--- config.mk ---
export PLATFORM = asap7
export DESIGN_NAME = pwm_decoder
export DESIGN_NICKNAME = d
export VERILOG_FILES = /design/src/rtl/pwm_decoder.sv
export SDC_FILE = /design/constraint.sdc
export NUM_CORES = 1
export LEC_CHECK = 0
export ABC_AREA = 1
export BUFFER_PORTS_ARGS = -buffer_cell BUFx2_ASAP7_75t_R
export CAP_MARGIN = 10
export CORE_MARGIN = 2.5
export CORE_UTILIZATION = 25
export CORNER = TC
export DETAILED_ROUTE_END_ITERATION = 10
export PLACE_DENSITY = 0.52
export RECOVER_POWER = 25
export SLEW_MARGIN = 25
export SYNTH_ARGS = -nofsm -noshare
export SYNTH_HDL_FRONTEND = slang
export SYNTH_SLANG_ARGS = --single-unit
--- constraint.sdc ---
# times in ps, capacitances in fF
create_clock -name CLK -period 300 [get_ports CLK]
set_input_delay 60 -clock CLK [delete_from_list [all_inputs] [get_ports CLK]]
set_output_delay 60 -clock CLK [all_outputs]
set_load 10 [all_outputs]
--- src/rtl/pwm_decoder.sv ---
// Loop-back monitor for one transducer PWM channel: decodes each 512-tick TIME
// period into pulse width, first rise/fall times and edge-count flags.
module pwm_decoder #(
    parameter int ULTRASOUND_CNT_CYCLE = 512
) (
    input  logic       CLK,
    input  logic       RST,
    input  logic [8:0] TIME,
    input  logic       EN,
    input  logic       PWM_IN,
    output logic       VALID,
    output logic [9:0] WIDTH,
    output logic [8:0] RISE,
    output logic [8:0] FALL,
    output logic       NO_RISE,
    output logic       NO_FALL,
    output logic       MULTI_EDGE,
    output logic       TIME_ERR
);

    localparam logic [8:0] TIME_LAST = 9'(ULTRASOUND_CNT_CYCLE - 1);

    typedef enum logic [1:0] {S_IDLE, S_ARM, S_MEASURE} state_t;

    state_t     state_q,      state_d;
    logic       prev_q,       prev_d;
    logic [8:0] last_time_q,  last_time_d;
    logic [9:0] width_acc_q,  width_acc_d;
    logic [1:0] rise_cnt_q,   rise_cnt_d;
    logic [1:0] fall_cnt_q,   fall_cnt_d;
    logic [8:0] rise_acc_q,   rise_acc_d;
    logic [8:0] fall_acc_q,   fall_acc_d;
    logic       valid_q,      valid_d;
    logic [9:0] width_q,      width_d;
    logic [8:0] rise_q,       rise_d;
    logic [8:0] fall_q,       fall_d;
    logic       no_rise_q,    no_rise_d;
    logic       no_fall_q,    no_fall_d;
    logic       multi_q,      multi_d;
    logic       time_err_q,   time_err_d;

    logic       rise_edge, fall_edge, time_ok;
    logic [8:0] time_inc;
    logic [9:0] meas_width;
    logic [1:0] meas_rise_cnt, meas_fall_cnt;
    logic [8:0] meas_rise_acc, meas_fall_acc;

    always_comb begin
        // NOTE: every variable gets a default before the case so no latch is inferred.
        state_d     = state_q;
        prev_d      = prev_q;
        last_time_d = TIME;
        width_acc_d = width_acc_q;
        rise_cnt_d  = rise_cnt_q;
        fall_cnt_d  = fall_cnt_q;
        rise_acc_d  = rise_acc_q;
        fall_acc_d  = fall_acc_q;
        valid_d     = 1'b0;
        width_d     = width_q;
        rise_d      = rise_q;
        fall_d      = fall_q;
        no_rise_d   = no_rise_q;
        no_fall_d   = no_fall_q;
        multi_d     = multi_q;
        time_err_d  = time_err_q;

        time_inc      = last_time_q + 9'd1;
        time_ok       = (TIME == time_inc);
        rise_edge     = PWM_IN & ~prev_q;
        fall_edge     = ~PWM_IN & prev_q;
        meas_width    = width_acc_q + {9'd0, PWM_IN};
        meas_rise_cnt = (rise_edge && rise_cnt_q != 2'd2) ? rise_cnt_q + 2'd1 : rise_cnt_q;
        meas_fall_cnt = (fall_edge && fall_cnt_q != 2'd2) ? fall_cnt_q + 2'd1 : fall_cnt_q;
        meas_rise_acc = (rise_edge && rise_cnt_q == 2'd0) ? TIME : rise_acc_q;
        meas_fall_acc = (fall_edge && fall_cnt_q == 2'd0) ? TIME : fall_acc_q;

        unique case (state_q)
            S_IDLE: begin
                if (EN) state_d = S_ARM;
            end
            S_ARM: begin
                if (!time_ok) begin
                    time_err_d = 1'b1;
                end else if (TIME == TIME_LAST) begin
                    prev_d  = PWM_IN;
                    state_d = S_MEASURE;
                end
            end
            S_MEASURE: begin
                if (!time_ok) begin
                    time_err_d = 1'b1;
                    state_d    = S_ARM;
                    width_acc_d = '0;
                    rise_cnt_d  = '0;
                    fall_cnt_d  = '0;
                    rise_acc_d  = '0;
                    fall_acc_d  = '0;
                end else begin
                    prev_d      = PWM_IN;
                    width_acc_d = meas_width;
                    rise_cnt_d  = meas_rise_cnt;
                    fall_cnt_d  = meas_fall_cnt;
                    rise_acc_d  = meas_rise_acc;
                    fall_acc_d  = meas_fall_acc;
                    // Report overlaps the first sample of the next period, so the
                    // accumulators restart from zero while results are registered.
                    if (TIME == TIME_LAST) begin
                        valid_d     = 1'b1;
                        width_d     = meas_width;
                        no_rise_d   = (meas_rise_cnt == 2'd0);
                        no_fall_d   = (meas_fall_cnt == 2'd0);
                        rise_d      = (meas_rise_cnt == 2'd0) ? 9'd0 : meas_rise_acc;
                        fall_d      = (meas_fall_cnt == 2'd0) ? 9'd0 : meas_fall_acc;
                        multi_d     = (meas_rise_cnt == 2'd2) || (meas_fall_cnt == 2'd2);
                        width_acc_d = '0;
                        rise_cnt_d  = '0;
                        fall_cnt_d  = '0;
                        rise_acc_d  = '0;
                        fall_acc_d  = '0;
                    end
                end
            end
            default: state_d = S_IDLE;
        endcase

        if (!EN) begin
            state_d     = S_IDLE;
            valid_d     = 1'b0;
            time_err_d  = 1'b0;
            width_acc_d = '0;
            rise_cnt_d  = '0;
            fall_cnt_d  = '0;
            rise_acc_d  = '0;
            fall_acc_d  = '0;
        end
    end

    // NOTE: state updates use non-blocking assignments so all flops sample together.
    always_ff @(posedge CLK) begin
        if (RST) begin
            state_q     <= S_IDLE;
            prev_q      <= 1'b0;
            last_time_q <= '0;
            width_acc_q <= '0;
            rise_cnt_q  <= '0;
            fall_cnt_q  <= '0;
            rise_acc_q  <= '0;
            fall_acc_q  <= '0;
            valid_q     <= 1'b0;
            width_q     <= '0;
            rise_q      <= '0;
            fall_q      <= '0;
            no_rise_q   <= 1'b0;
            no_fall_q   <= 1'b0;
            multi_q     <= 1'b0;
            time_err_q  <= 1'b0;
        end else begin
            state_q     <= state_d;
            prev_q      <= prev_d;
            last_time_q <= last_time_d;
            width_acc_q <= width_acc_d;
            rise_cnt_q  <= rise_cnt_d;
            fall_cnt_q  <= fall_cnt_d;
            rise_acc_q  <= rise_acc_d;
            fall_acc_q  <= fall_acc_d;
            valid_q     <= valid_d;
            width_q     <= width_d;
            rise_q      <= rise_d;
            fall_q      <= fall_d;
            no_rise_q   <= no_rise_d;
            no_fall_q   <= no_fall_d;
            multi_q     <= multi_d;
            time_err_q  <= time_err_d;
        end
    end

    assign VALID      = valid_q;
    assign WIDTH      = width_q;
    assign RISE       = rise_q;
    assign FALL       = fall_q;
    assign NO_RISE    = no_rise_q;
    assign NO_FALL    = no_fall_q;
    assign MULTI_EDGE = multi_q;
    assign TIME_ERR   = time_err_q;

endmodule

; ---- Yosys cells after proc, flatten, opt, wreduce, memory -nomap -nowiden
; Cells that the tools add are included.
[word_totals]
input_bits = 13
latchBits = 0
elab_cells = 82
mem_bits_rw = 0
out_inout_bits = 33
regBits = 77
mem_count = 0
rom_bits = 0
[classes]
eq_ne = 12
n_addsub = 4
shift = 0
n_mux = 25
multipliers = 0
n_div = 0
order_cmp = 0
bitwise = 7
reduce_logical = 18
[op_table]
columns = op, count
row1 = two-way mux 9 bit, 8
row2 = two-way mux 10 bit, 2
row3 = two-way mux 2 bit, 9
row4 = != test 2 bit (second input constant), 6
row5 = adder 10 x 1 -> 10 bit, 1
row6 = logical NOT 2 bit, 5
row7 = adder 9 x 1 -> 9 bit (second input constant), 1
row8 = equality test 9 bit, 1
row9 = equality test 9 bit (second input constant), 1
row10 = equality test 2 bit (second input constant), 3
row11 = case mux 2 bit (3 select lines), 1
row12 = AND reduction 3 bit, 2
row13 = NOT 1 bit, 5
row14 = adder 2 x 1 -> 2 bit (second input constant), 2
row15 = logical AND 1 bit, 4
row16 = two-way mux 1 bit, 4
row17 = AND reduction 4 bit, 1
row18 = OR reduction 2 bit, 2
row19 = OR reduction 4 bit, 1
row20 = AND 1 bit, 2
row21 = equality test 2 x 1 -> 1 bit (second input constant), 1
row22 = case mux 1 bit (2 select lines), 1
row23 = AND reduction 2 bit, 1
row24 = nonzero test 2 bit, 1
row25 = logical OR 1 bit, 1

; ---- Logic depth before layout (Yosys ltp)
; Gate-level depths: netlist of run 1.
[depth]
ltp_word = 6
depth_mapped = 12
ltp_nobuf = 11

; ---- Worst setup path after synthesis of run 1
; No wires, ideal clock.
[synth_timing]
path_kind = register -> register
from = register last_time_q[1]
to = register width_q[0], in the netlist WIDTH[0]
stages_incl_launch_ff = 12
period_less_slack_ps = 342.1
setup_time_ps = 21.5
slack_ps = -42.1
arrival_ps = 320.6
required_ps = 278.5
n_path_buf = 1
cell_sequence = DFFHQNx1 NOR2x2 NAND2x2 XNOR2x2 NAND2x1 NOR2x1 NAND2x2 NOR3x1 NAND2x2 BUFx6f NAND2x1 AOI21x1
[synth_between]
elab_chain_cells = 3
[synth_rtl]
columns = element, line
row1 = from (decl), 27  ; logic [8:0] last_time_q, last_time_d;
row2 = from (signal assigned), 160  ; last_time_q <= last_time_d;
row3 = adder 9 x 1 -> 9 bit, 67  ; time_inc = last_time_q + 9'd1;
row4 = equality test 9 bit, 68  ; time_ok = (TIME == time_inc);
row5 = AND reduction 3 bit (no line), n/a
row6 = to (signal assigned), 167  ; width_q <= width_d;
row7 = to (decl), 34  ; logic [9:0] width_q, width_d;
; No other way between the ends.
; A chain may end at the register's enable or synchronous reset.

; ---- Worst setup path in the final report of run 1
[layout_timing]
from = register last_time_q[1]
to = register width_q[3], in the netlist WIDTH[3]
; The elaborated chain is that of the path after synthesis.

==> metrics.md, run 1 <==
| Metric | Value |
|---|---|
| Status | `complete, but fails checks` |
| Violated checks | `setup timing` |
| RSZ-0062 raised after global routing | `true` |
| Power Dens Cells | `7940 nW/um2` |
| Clk sinks | `77` |
| First-pass DRT Iterations | `4` |
| Initial DRC Count | `74` |
| # DRC | `0` |
| Synthesized Nets | `567` |
| Via count | `4,480` |
| Boundary Pins | `46` |
| Worst setup path category | `flop to flop` |
| Cell area after layout | `79.7 um2` |
| Initial Util | `25.6%` |
| Crit path DAT | `375 ps` |
| Synth unique cells | `26` |
| Max-Cap Viols | `0` |
| Wire per inst | `1.82 um` |
| Hold EP | `last_time_q[4]` |
| Hold_buf cts | `0` |
| Final wirelength | `1400 um` |
| Worst Setup End Kind | `flop` |
| CTS max path bufs | `2` |
| Clk slew on worst S/H paths | `27 ps` |
| Dpl ws | `-27.0 ps` |
| Static leakage | `76.7 nW` |
| Die ar. | `452 um2` |
| Post-route antenna net violation count | `0` |
| Max Transition Viols Final | `0` |
| R2r worst-path depth | `12` |
| Num CTS Buffers | `9` |
| CP cell instances | `BUFx3 -> XNOR2x2 -> NAND2x1 -> NAND2x1 -> NAND2x1 -> NOR2x1 -> NAND2x2 -> NOR3x1 -> NAND2x2 -> BUFx6f -> NAND2x1 -> AOI21x1` |
| R2R Setup Slk | `-25 ps` |
| Final Hold Fails | `0` |
| Crit share post-route | `108%` |
| GRT Resource Usage Total | `3.85%` |
| Top FF cell, synth | `DFFHQNx1` |
| Final setup violation count | `67` |
| PortBufs | `45` |
| P&R area growth vs syn | `20.7%` |
| Util after Layout | `30.9%` |
| Yosys warns | `1` |
| Final setup TNS | `-1293 ps` |
| HPWL Detailed | `1090 um` |
| Root buffer cell | `BUFx4` |
| # nets final | `659` |
| Reg-to-Reg End | `WIDTH[3]` |
| Syn Area/Cell | `0.119 um2` |
| Layout cell share with drive strength beyond 1 | `29.2%` |
| Hold/Removal Path Class | `input port to flop` |
| Largest net degree at the start of global routing | `32` |
| Clock latency on the worst-skew pair | `66 ps` |
| # H-tree levels | `3` |
| Most frequent cells in the layout | `84 x NAND2x1, 77 x DFFHQNx1, 66 x INVx1` |
| Worst path max stage delay | `65 ps` |
| Area of the core | `258 um2` |
| Inserted Diodes | `0` |
| Mapped Cells | `554` |
| CTS tree | `done` |
| Hold_sp | `TIME[4]` |
| Minimum clock period | `325 ps` |
| Vias per inst | `5.83` |
| Crit path top cell by count | `NAND2x1` |
| Rel. slew slack | `49.2%` |
| Die X | `21.3 um` |
| Vias in the first global route | `4,271` |
| Worst R2R Start | `last_time_q[1]` |
| First-pass GRT wire length | `2230 um` |
| Fmax | `3.08 GHz` |
| Setup Skew | `4.51 ps` |
| FP Rows | `59` |
| Crit path launch type | `flop` |
| CP Data Required Time | `350 ps` |
| Post-Syn Area | `66.0 um2` |
| Routability congestion estimate from global placement | `0.531` |
| Peak supply drop | `3.82 mV` |
| Fraction of registers with async set/reset | `0%` |
| Worst hold stages | `3` |
| Grt total ovfl | `0` |
| Worst-margin pin slew | `163 ps` |
| Worst Path Max Fanout | `8` |
| Seq cells post-synth | `77` |
| Seq/Total Area, Yosys | `34.0%` |
| Most common cell after layout, fill and taps aside | `NAND2x1` |
| CP max stage cell | `DFFHQNx1` |
| Chip height | `21.3 um` |
| Post-DP Area | `76.9 um2` |
| Setup slack after layout | `-24.9 ps` |
==> flip-flops by register name, summed over array words and instances (netlist names), 9 cells and up <==
signal / flops
last_time_q: 9
RISE: 9
WIDTH: 10
fall_acc_q: 9
width_acc_q: 10
FALL: 9
rise_acc_q: 9
==> synth_stat cells, types with 2 or more instances <==
master    instances  share of area [%]
NAND2x1          87                 12
DFFHQNx1         77                 34
INVx1            66                4.4
AOI21x1          63                 11
AO21x1           61                8.1
NOR2x1           53                7.0
OR3x1            30                4.0
BUFx2            27                3.0
AND2x2           22                2.9
XOR2x2           14                3.4
AND3x1           11                1.5
NAND3x1           6                1.5
OAI21x1           6                1.1
XNOR2x2           6                1.5
OA21x2            5               0.77
NAND2x2           3               0.66
NOR2x2            3               0.66
NOR3x1            3               0.73
BUFx6f            2               0.44
OR2x2             2               0.26
XOR2x1            2               0.53
==> how the worst max path moves through the flow <==
stage          slack (ps)  endpoint  cells after the start           start
2_1_floorplan         -42  WIDTH[0]                     11  last_time_q[1]
6_report              -25  WIDTH[3]                     12  last_time_q[1]
3_5_place_dp          -27   NO_FALL                     11         TIME[3]
5_1_grt               -40   RISE[7]                     10  last_time_q[3]
3_3_place_gp          -27   FALL[2]                     11  last_time_q[0]
4_1_cts               -26    prev_q                     12  last_time_q[1]
==> metal layers <==
layer | vias up | wire length (um) | track usage, % | part of all wire, %
M4 | 30 | 89 | 1.41 | 6.4
M2 | 2378 | 619 | 8.69 | 44
M3 | 130 | 652 | 7.32 | 47
M7 | - | 0 | 0 | 0
M5 | 0 | 38 | 1.33 | 2.7
M1 | 1942 | - | - | -
M6 | 0 | 0 | 0 | 0
==> layout make-up <==
class	count	area, um2
fillers	1235	178
inverters	66	2.89
multi-input cells	381	38.7
flip-flops and latches	77	22.5
well taps	118	3.44
clock inverters	4	0.379
clock buffers	12	2.00
repair buffers	111	9.80
==> repair_timing <==
item / CTS / global route
pin swaps: 1 / 0
resized for setup: 4 / 1
setup endpoints to repair: 67 / 67
setup buffers: 1 / 0
==> power breakdown <==
part           internal [mW]  switching (mW)
clock network          0.141           0.121
logic                 0.0285          0.0366
registers              0.303         0.00213
total                  0.473           0.160
==> through the flow <==
| step | hold slack [ps] | std cells | power, mW |
|---|---|---|---|
| 2_1_floorplan | 51.4 | 554 | 0.365 |
| 3_3_place_gp | 53.9 | 752 | 0.384 |
| 3_5_place_dp | 55.4 | 752 | 0.384 |
| 4_1_cts | 19.4 | 769 | 0.639 |
| 5_1_grt | 19.4 | 769 | 0.651 |
| 6_report | 21.9 | 769 | 0.633 |
==> cell families after synthesis <==
kind of cell,share of synthesized area (%)
AOI/OAI and AO/OA,21.4
and+or+nand+nor,31.3
xor gates and xnor gates,5.39
buffers and inverters,7.93
DFF,34.0
==> critical path: cells and delay by family (launching register included) <==
| kind | cells | cell delay [ps] |
|---|---|---|
| AO/OA/AOI/OAI | 1 | 12 |
| XOR/XNOR | 1 | 38 |
| buffers and inverters | 2 | 54 |
| flip-flops | 1 | 65 |
| AND/OR/NAND/NOR | 8 | 135 |
Power figures use the tool's default switching activity.
==> run 2, diff against run 1 <==
Settings changed: ABC_AREA 1 to default.
==> run 2 against run 1 <==
Effect of this change: the run still ends with setup timing unresolved; largest power group unchanged; global-route usage grew 0.35 points; critical endpoint is now width_acc_q[6]; die area fell by 2.8%; setup slack got worse by 7.5 ps; highest routed layer unchanged; cell count fell by 7.4%; critical path type unchanged; flip-flop and latch count stayed put.
==> metrics.md, run 2 <==
| Metric | Value |
|---|---|
| Status | `complete, but fails checks` |
| Violated checks | `setup timing` |
| Final setup violation count | `68 (+1.5%)` |
| Hold/Removal Path Class | `input port to flop` |
| Clk slew on worst S/H paths | `25 ps (-2 ps)` |
| # H-tree levels | `3 (unchanged)` |
| Peak supply drop | `3.19 mV (-16%)` |
| Post-Syn Area | `63.7 um2 (-3.6%)` |
| Wl on M2 | `713 um (+15%)` |
| Area contributors post-synth | `DFFHQNx1 35%, NOR2x1 12%, AND4x1 5.9%, AND2x2 5.2%, OA21x2 5.1%` |
| Seq/Total Area, Yosys | `35.3% (+1.3 points)` |
| Max-Cap Viols | `0 (unchanged)` |
| Most frequent cells in the layout | `84 x NOR2x1, 77 x DFFHQNx1, 47 x INVx1` |
| M3 wire len | `631 um (-3.2%)` |
| Count leader, synth | `NOR2x1` |
| Die X | `21.0 um (-1.4%)` |
| Power Dens Cells | `8780 nW/um2 (+11%)` |
| Setup Skew | `3.94 ps (-0.570 ps)` |
| Syn Area/Cell | `0.123 um2 (+2.9%)` |
| Top post-synthesis cells by count | `84 x NOR2x1, 77 x DFFHQNx1, 47 x INVx1, 38 x AND2x2, 37 x AND4x1` |
| Worst-margin pin slew | `118 ps (-44.6 ps)` |
| Synth unique cells | `34 (+31%)` |
| Grt total ovfl | `0 (unchanged)` |
| Boundary Pins | `46 (unchanged)` |
| RSZ-0062 raised after global routing | `true` |
| CP Data Required Time | `363 ps (+13 ps)` |
| # DRC | `0 (unchanged)` |
| P&R area growth vs syn | `19.7%` |
| Yosys warns | `1 (unchanged)` |
| Post-synthesis adder-cell area fraction | `0% (unchanged)` |
| Clock latency on the worst-skew pair | `65 ps (about the same)` |
| Initial Util | `25.6% (about the same)` |
| Worst R2R Start | `last_time_q[3]` |
| Dpl ws | `-28.8 ps (-1.89 ps)` |
| Crit path DAT | `396 ps (+21 ps)` |
| Fmax | `3.01 GHz (-2.3%)` |
| Final wirelength | `1520 um (+8.1%)` |
| Minimum clock period | `332 ps (+7.52 ps)` |
| Via count | `4,739 (+5.8%)` |
| Most common cell after layout, fill and taps aside | `NOR2x1` |
| Complex-gate fraction of the synthesized area | `17.2% (-4.2 points)` |
| Post-route antenna net violation count | `0 (unchanged)` |
| # nets final | `604 (-8.3%)` |
| Vias in the first global route | `4,410 (+3.3%)` |
| First-pass GRT wire length | `2370 um (+6.3%)` |
| XOR/XNOR Fraction of Synth Area | `4.31% (-1.1 points)` |
| Area leader, netlist | `DFFHQNx1` |
| Crit share post-route | `111% (+2.5 points)` |
| Fraction of registers with async set/reset | `0% (unchanged)` |
| First-pass DRT Iterations | `4 (unchanged)` |
| CTS tree | `done` |
| Inserted Diodes | `0 (unchanged)` |
| PortBufs | `45 (unchanged)` |
| Worst Setup End Kind | `flop` |
| Die ar. | `439 um2 (-2.8%)` |
| Clk sinks | `77 (unchanged)` |
| Seq cells post-synth | `77 (unchanged)` |
| Largest family of logic cells by synthesized area | `simple AND/OR/NAND/NOR gates` |
| Rel. slew slack | `63.1% (+14 points)` |
| Layout cell share with drive strength beyond 1 | `41.8% (+13 points)` |
| Root buffer cell | `BUFx4` |
| CP startpoint | `last_time_q[3]` |
| Final Hold Fails | `0 (unchanged)` |
| HPWL Detailed | `1130 um (+3.5%)` |
| Hold_sp | `TIME[7]` |
| Wire per inst | `2.13 um (+17%)` |
| Max Transition Viols Final | `0 (unchanged)` |
| Simple-Gate Fraction of Synth Area | `35.1% (+3.8 points)` |
| Initial DRC Count | `113 (+53%)` |
| CTS max path bufs | `2 (unchanged)` |
| Top FF cell, synth | `DFFHQNx1` |
| Routability congestion estimate from global placement | `0.554 (+4.3%)` |
| Worst setup path category | `flop to flop` |
| Vias per inst | `6.66 (+14%)` |
| Largest net degree at the start of global routing | `63 (+97%)` |
| M4 wire length | `117 um (+31%)` |
| GRT Resource Usage Total | `4.20% (+0.35 points)` |
| FP Rows | `58 (-1.7%)` |
| Mapped Cells | `519 (-6.3%)` |
| Worst Path Max Fanout | `7 (-1)` |
| Final Power | `0.669 mW (+5.7%)` |
| Crit path launch type | `flop` |
| Chip height | `21.0 um (-1.4%)` |
| Static leakage | `78.4 nW (+2.2%)` |
| Yosys top cell area share | `35.3% (+1.3 points)` |
| Synthesized Nets | `532 (-6.2%)` |
| Setup slack after layout | `-32.4 ps (-7.52 ps)` |
| Fillers | `1,131 (-8.4%)` |
| Num CTS Buffers | `9 (unchanged)` |
| Area of the core | `249 um2 (-3.7%)` |
[run 2: logic make-up (layout without fill, tap and decap cells)]
family          count (synthesis)  in the layout
buf+inv                        87            164
xor+xnor                       17             17
simple gates                  233            233
flops                          77             77
compound gates                105            105
[run 2: per-layer routing]
metal	GRT usage, %	part of all wire, %	up-vias
M1	-	-	1930
M2	10.4	47	2585
M3	7.05	42	189
M4	1.64	7.7	35
M5	1.50	3.4	0
M6	0	0	0
M7	0	0	-
[run 2: final timing paths]
check / to / slack (ps) / cells past startpoint
min: last_time_q[7] / 24 / 2
max reg2reg: width_acc_q[6] / -32 / 9
min reg2reg: TIME_ERR / 68 / 2
max: width_acc_q[6] / -32 / 9
[run 2: what timing repair did]
action | in CTS | in global routing
cloned | 1 | 0
resized for setup | 6 | 1
hold buffers | 0 | 0
setup buffers | 1 | 0
setup endpoints to repair | 68 | 68
pin swaps | 18 | 1
[run 2: critical path: stages (launching register included)]
cell      delay, ps
DFFHQNx1         56
BUFx3            23
OR5x1            63
AND3x1           26
OR4x1            43
AND3x2           26
BUFx6f           22
BUFx6f           20
AO32x1           30
AND2x2           20
[run 2: stage by stage]
step / utilization (%) / setup TNS [ps] / hold WS (ps) / area [um2] / instances
floorplan: - / -2065 / 67.0 / 63.9 / 519
global placement: 29.3 / -1717 / 68.7 / 72.9 / 694
detailed placement: 29.3 / -1631 / 68.1 / 72.9 / 694
CTS: 30.6 / -1727 / 20.6 / 76.2 / 712
global route: 30.7 / -2389 / 19.1 / 76.2 / 712
finish: 30.7 / -1804 / 23.6 / 76.2 / 712
[run 2: final cells by class]
class | instances | area [um2] | area share (%)
timing repair buffer | 101 | 9.32 | 12.2
tap | 116 | 3.38 | 4.44
sequential | 77 | 22.5 | 29.5
multi-input combinational | 355 | 36.2 | 47.5
inverter | 47 | 2.06 | 2.70
clock buffer | 15 | 2.76 | 3.62
clock inverter | 1 | 0.0729 | 0.0957
[run 2: power by group]
part	total, mW	switching, mW	internal (mW)
sequential	0.305	0.00165	0.303
clock	0.303	0.115	0.188
combinational	0.0618	0.0324	0.0294
total	0.669	0.149	0.521
==> run 3, diff against run 2 <==
Settings changed: BUFFER_PORTS_ARGS -buffer_cell BUFx2_ASAP7_75t_R to default, DONT_BUFFER_PORTS from default to 1, PLACE_DENSITY 0.52 to 0.5.
==> run 3 against run 2 <==
Effect of this change: the run still ends with setup timing unresolved; non-clock buffer count down 43; critical endpoint is now FALL[2]; design area fell by 4.7%; setup slack lost 0.98 ps; count of clock-buffer cells in the layout down 4; flip-flop and latch count stayed put.
==> metrics.md, run 3 (synthesized netlist as in run 2, its figures left out) <==
| Metric | Value |
|---|---|
| Most frequent cells in the layout | `84 x NOR2x1, 77 x DFFHQNx1, 47 x INVx1` |
| Wire per inst | `2.29 um (+7.5%)` |
| Worst Path Max Fanout | `17 (+10)` |
| Max-Cap Viols | `0 (unchanged)` |
| Status | `complete, but fails checks` |
| Via count | `4,606 (-2.8%)` |
| Cells after DPL | `633 (-8.8%)` |
| Vias in the first global route | `4,109 (-6.8%)` |
| CTS max path bufs | `2 (unchanged)` |
| Setup Skew | `4.70 ps (+0.762 ps)` |
| Worst R2R Start | `last_time_q[2]` |
| Crit path DAT | `390 ps (-6 ps)` |
| Chip height | `21.0 um (unchanged)` |
| R2R Setup Slk | `-33 ps (about the same)` |
| Largest net degree at the start of global routing | `63 (unchanged)` |
| Area of the core | `249 um2 (unchanged)` |
| First-pass GRT wire length | `2280 um (-3.8%)` |
| Layout Cells excl Fill | `670 (-5.9%)` |
| FP Rows | `58 (unchanged)` |
| Layout cell share with drive strength beyond 1 | `37.5% (-4.2 points)` |
| Routability congestion estimate from global placement | `0.528 (-4.8%)` |
| Worst-margin pin slew | `106 ps (-11.6 ps)` |
| Initial DRC Count | `109 (-3.5%)` |
| Minimum clock period | `333 ps (+0.985 ps)` |
| Final wirelength | `1530 um (+1.1%)` |
| Rel. slew slack | `66.8% (+3.6 points)` |
| M3 wire len | `671 um (+6.3%)` |
| Crit share post-route | `111% (+0.33 points)` |
| Boundary Pins | `46 (unchanged)` |
| Crit path launch type | `flop` |
| Peak supply drop | `3.42 mV (+7.2%)` |
| CP startpoint | `last_time_q[2]` |
| Inserted Diodes | `0 (unchanged)` |
| RSZ-0062 raised after global routing | `true` |
| Setup crit end | `FALL[2]` |
| Violated checks | `setup timing` |
| First-pass DRT Iterations | `4 (unchanged)` |
| CP Data Required Time | `357 ps (-7 ps)` |
| R2r worst-path depth | `8 (-1)` |
| Clk slew on worst S/H paths | `28 ps (+3 ps)` |
| Worst setup path category | `flop to flop` |
| Max Transition Viols Final | `0 (unchanged)` |
| Die ar. | `439 um2 (unchanged)` |
| Setup slack after layout | `-33.4 ps (-0.985 ps)` |
| Most common cell after layout, fill and taps aside | `NOR2x1` |
| Vias per inst | `6.87 (+3.3%)` |
| M4 wire length | `118 um (+0.85%)` |
| Num CTS Buffers | `9 (unchanged)` |
| PortBufs | `0 (-100%)` |
| Grt total ovfl | `0 (unchanged)` |
| Initial Util | `25.6% (unchanged)` |
| CTS tree | `done` |
| Final Hold Fails | `0 (unchanged)` |
| Final setup violation count | `68 (unchanged)` |
| # H-tree levels | `3 (unchanged)` |
| P&R area growth vs syn | `14.1%` |
| Power Dens Cells | `8430 nW/um2 (-4.0%)` |
| Static leakage | `72.7 nW (-7.3%)` |
| GRT Resource Usage Total | `4.08% (-0.12 points)` |
| HPWL Detailed | `1050 um (-6.7%)` |
| Hold/Removal Path Class | `input port to flop` |
| # DRC | `0 (unchanged)` |
| DR top layer | `M5` |
| Wl on M2 | `701 um (-1.7%)` |
| Root buffer cell | `BUFx4` |
| Fmax | `3.00 GHz (-0.30%)` |
| # nets final | `562 (-7.0%)` |
| Clock latency on the worst-skew pair | `67 ps (+2 ps)` |
| Worst Setup End Kind | `flop` |
| Reg-to-Reg End | `FALL[2]` |
| Post-route antenna net violation count | `0 (unchanged)` |
| Util after Layout | `29.2% (-1.4 points)` |
| Die X | `21.0 um (unchanged)` |
| Clk sinks | `77 (unchanged)` |
## run 3: timing repair
item                                   4_1_cts  5_1_grt
pin swaps                                   11        5
gates cloned                                 1        6
gates resized for setup                      9        9
setup buffers                                2        3
endpoints found under the hold margin        9        0
setup endpoints to repair                   68       68
hold buffers                                 9        0
## run 3: layout make-up
class | count | area, um2
clock buffer | 11 | 1.79
sequential | 77 | 22.5
timing repair buffer | 58 | 5.92
inverter | 47 | 2.06
tap | 116 | 3.38
multi-input combinational | 356 | 36.5
clock inverter | 5 | 0.554
fill | 1130 | 176
## run 3: how the worst min path moves through the flow
stage | slack, ps | depth (start not counted) | startpoint | end
2_1_floorplan | 67 | 1 | TIME[0] | last_time_q[0]
3_3_place_gp | 68 | 1 | TIME[8] | last_time_q[8]
3_5_place_dp | 69 | 1 | TIME[8] | last_time_q[8]
4_1_cts | 5 | 2 | RST | FALL[0]
5_1_grt | 5 | 2 | RST | WIDTH[9]
6_report | 9 | 2 | RST | WIDTH[9]
## run 3: worst max-delay path, cell delays in order, from the launching register on
cell	delay [ps]
DFFHQNx1	57
BUFx3	25
OR5x1	62
NOR3x1	19
OR4x1	24
AND3x2	40
BUFx6f	27
AND5x1	45
AO21x2	19
## run 3: metal layers
metal	GRT usage, %	up-vias
M7	0	-
M5	1.22	0
M3	7.24	197
M2	10.1	2523
M1	-	1850
M4	1.31	36
M6	0	0
## run 3: report_power, final
part	switching, mW	total, mW	internal (mW)
combinational	0.0245	0.0486	0.0241
clock	0.128	0.259	0.132
sequential	0.00152	0.304	0.303
## run 3: stage by stage
stage | cell area, um2 | setup TNS, ps | hold slack (ps) | setup slack (ps) | power [mW]
2_1_floorplan | 63.9 | -2065 | 67.0 | -39.8 | 0.355
3_3_place_gp | 68.0 | -1662 | 68.4 | -29.7 | 0.359
3_5_place_dp | 68.0 | -1814 | 68.5 | -32.2 | 0.360
4_1_cts | 71.7 | -1859 | 5.21 | -33.8 | 0.616
5_1_grt | 72.6 | -2555 | 5.14 | -43.9 | 0.630
6_report | 72.6 | -1876 | 8.62 | -33.4 | 0.612
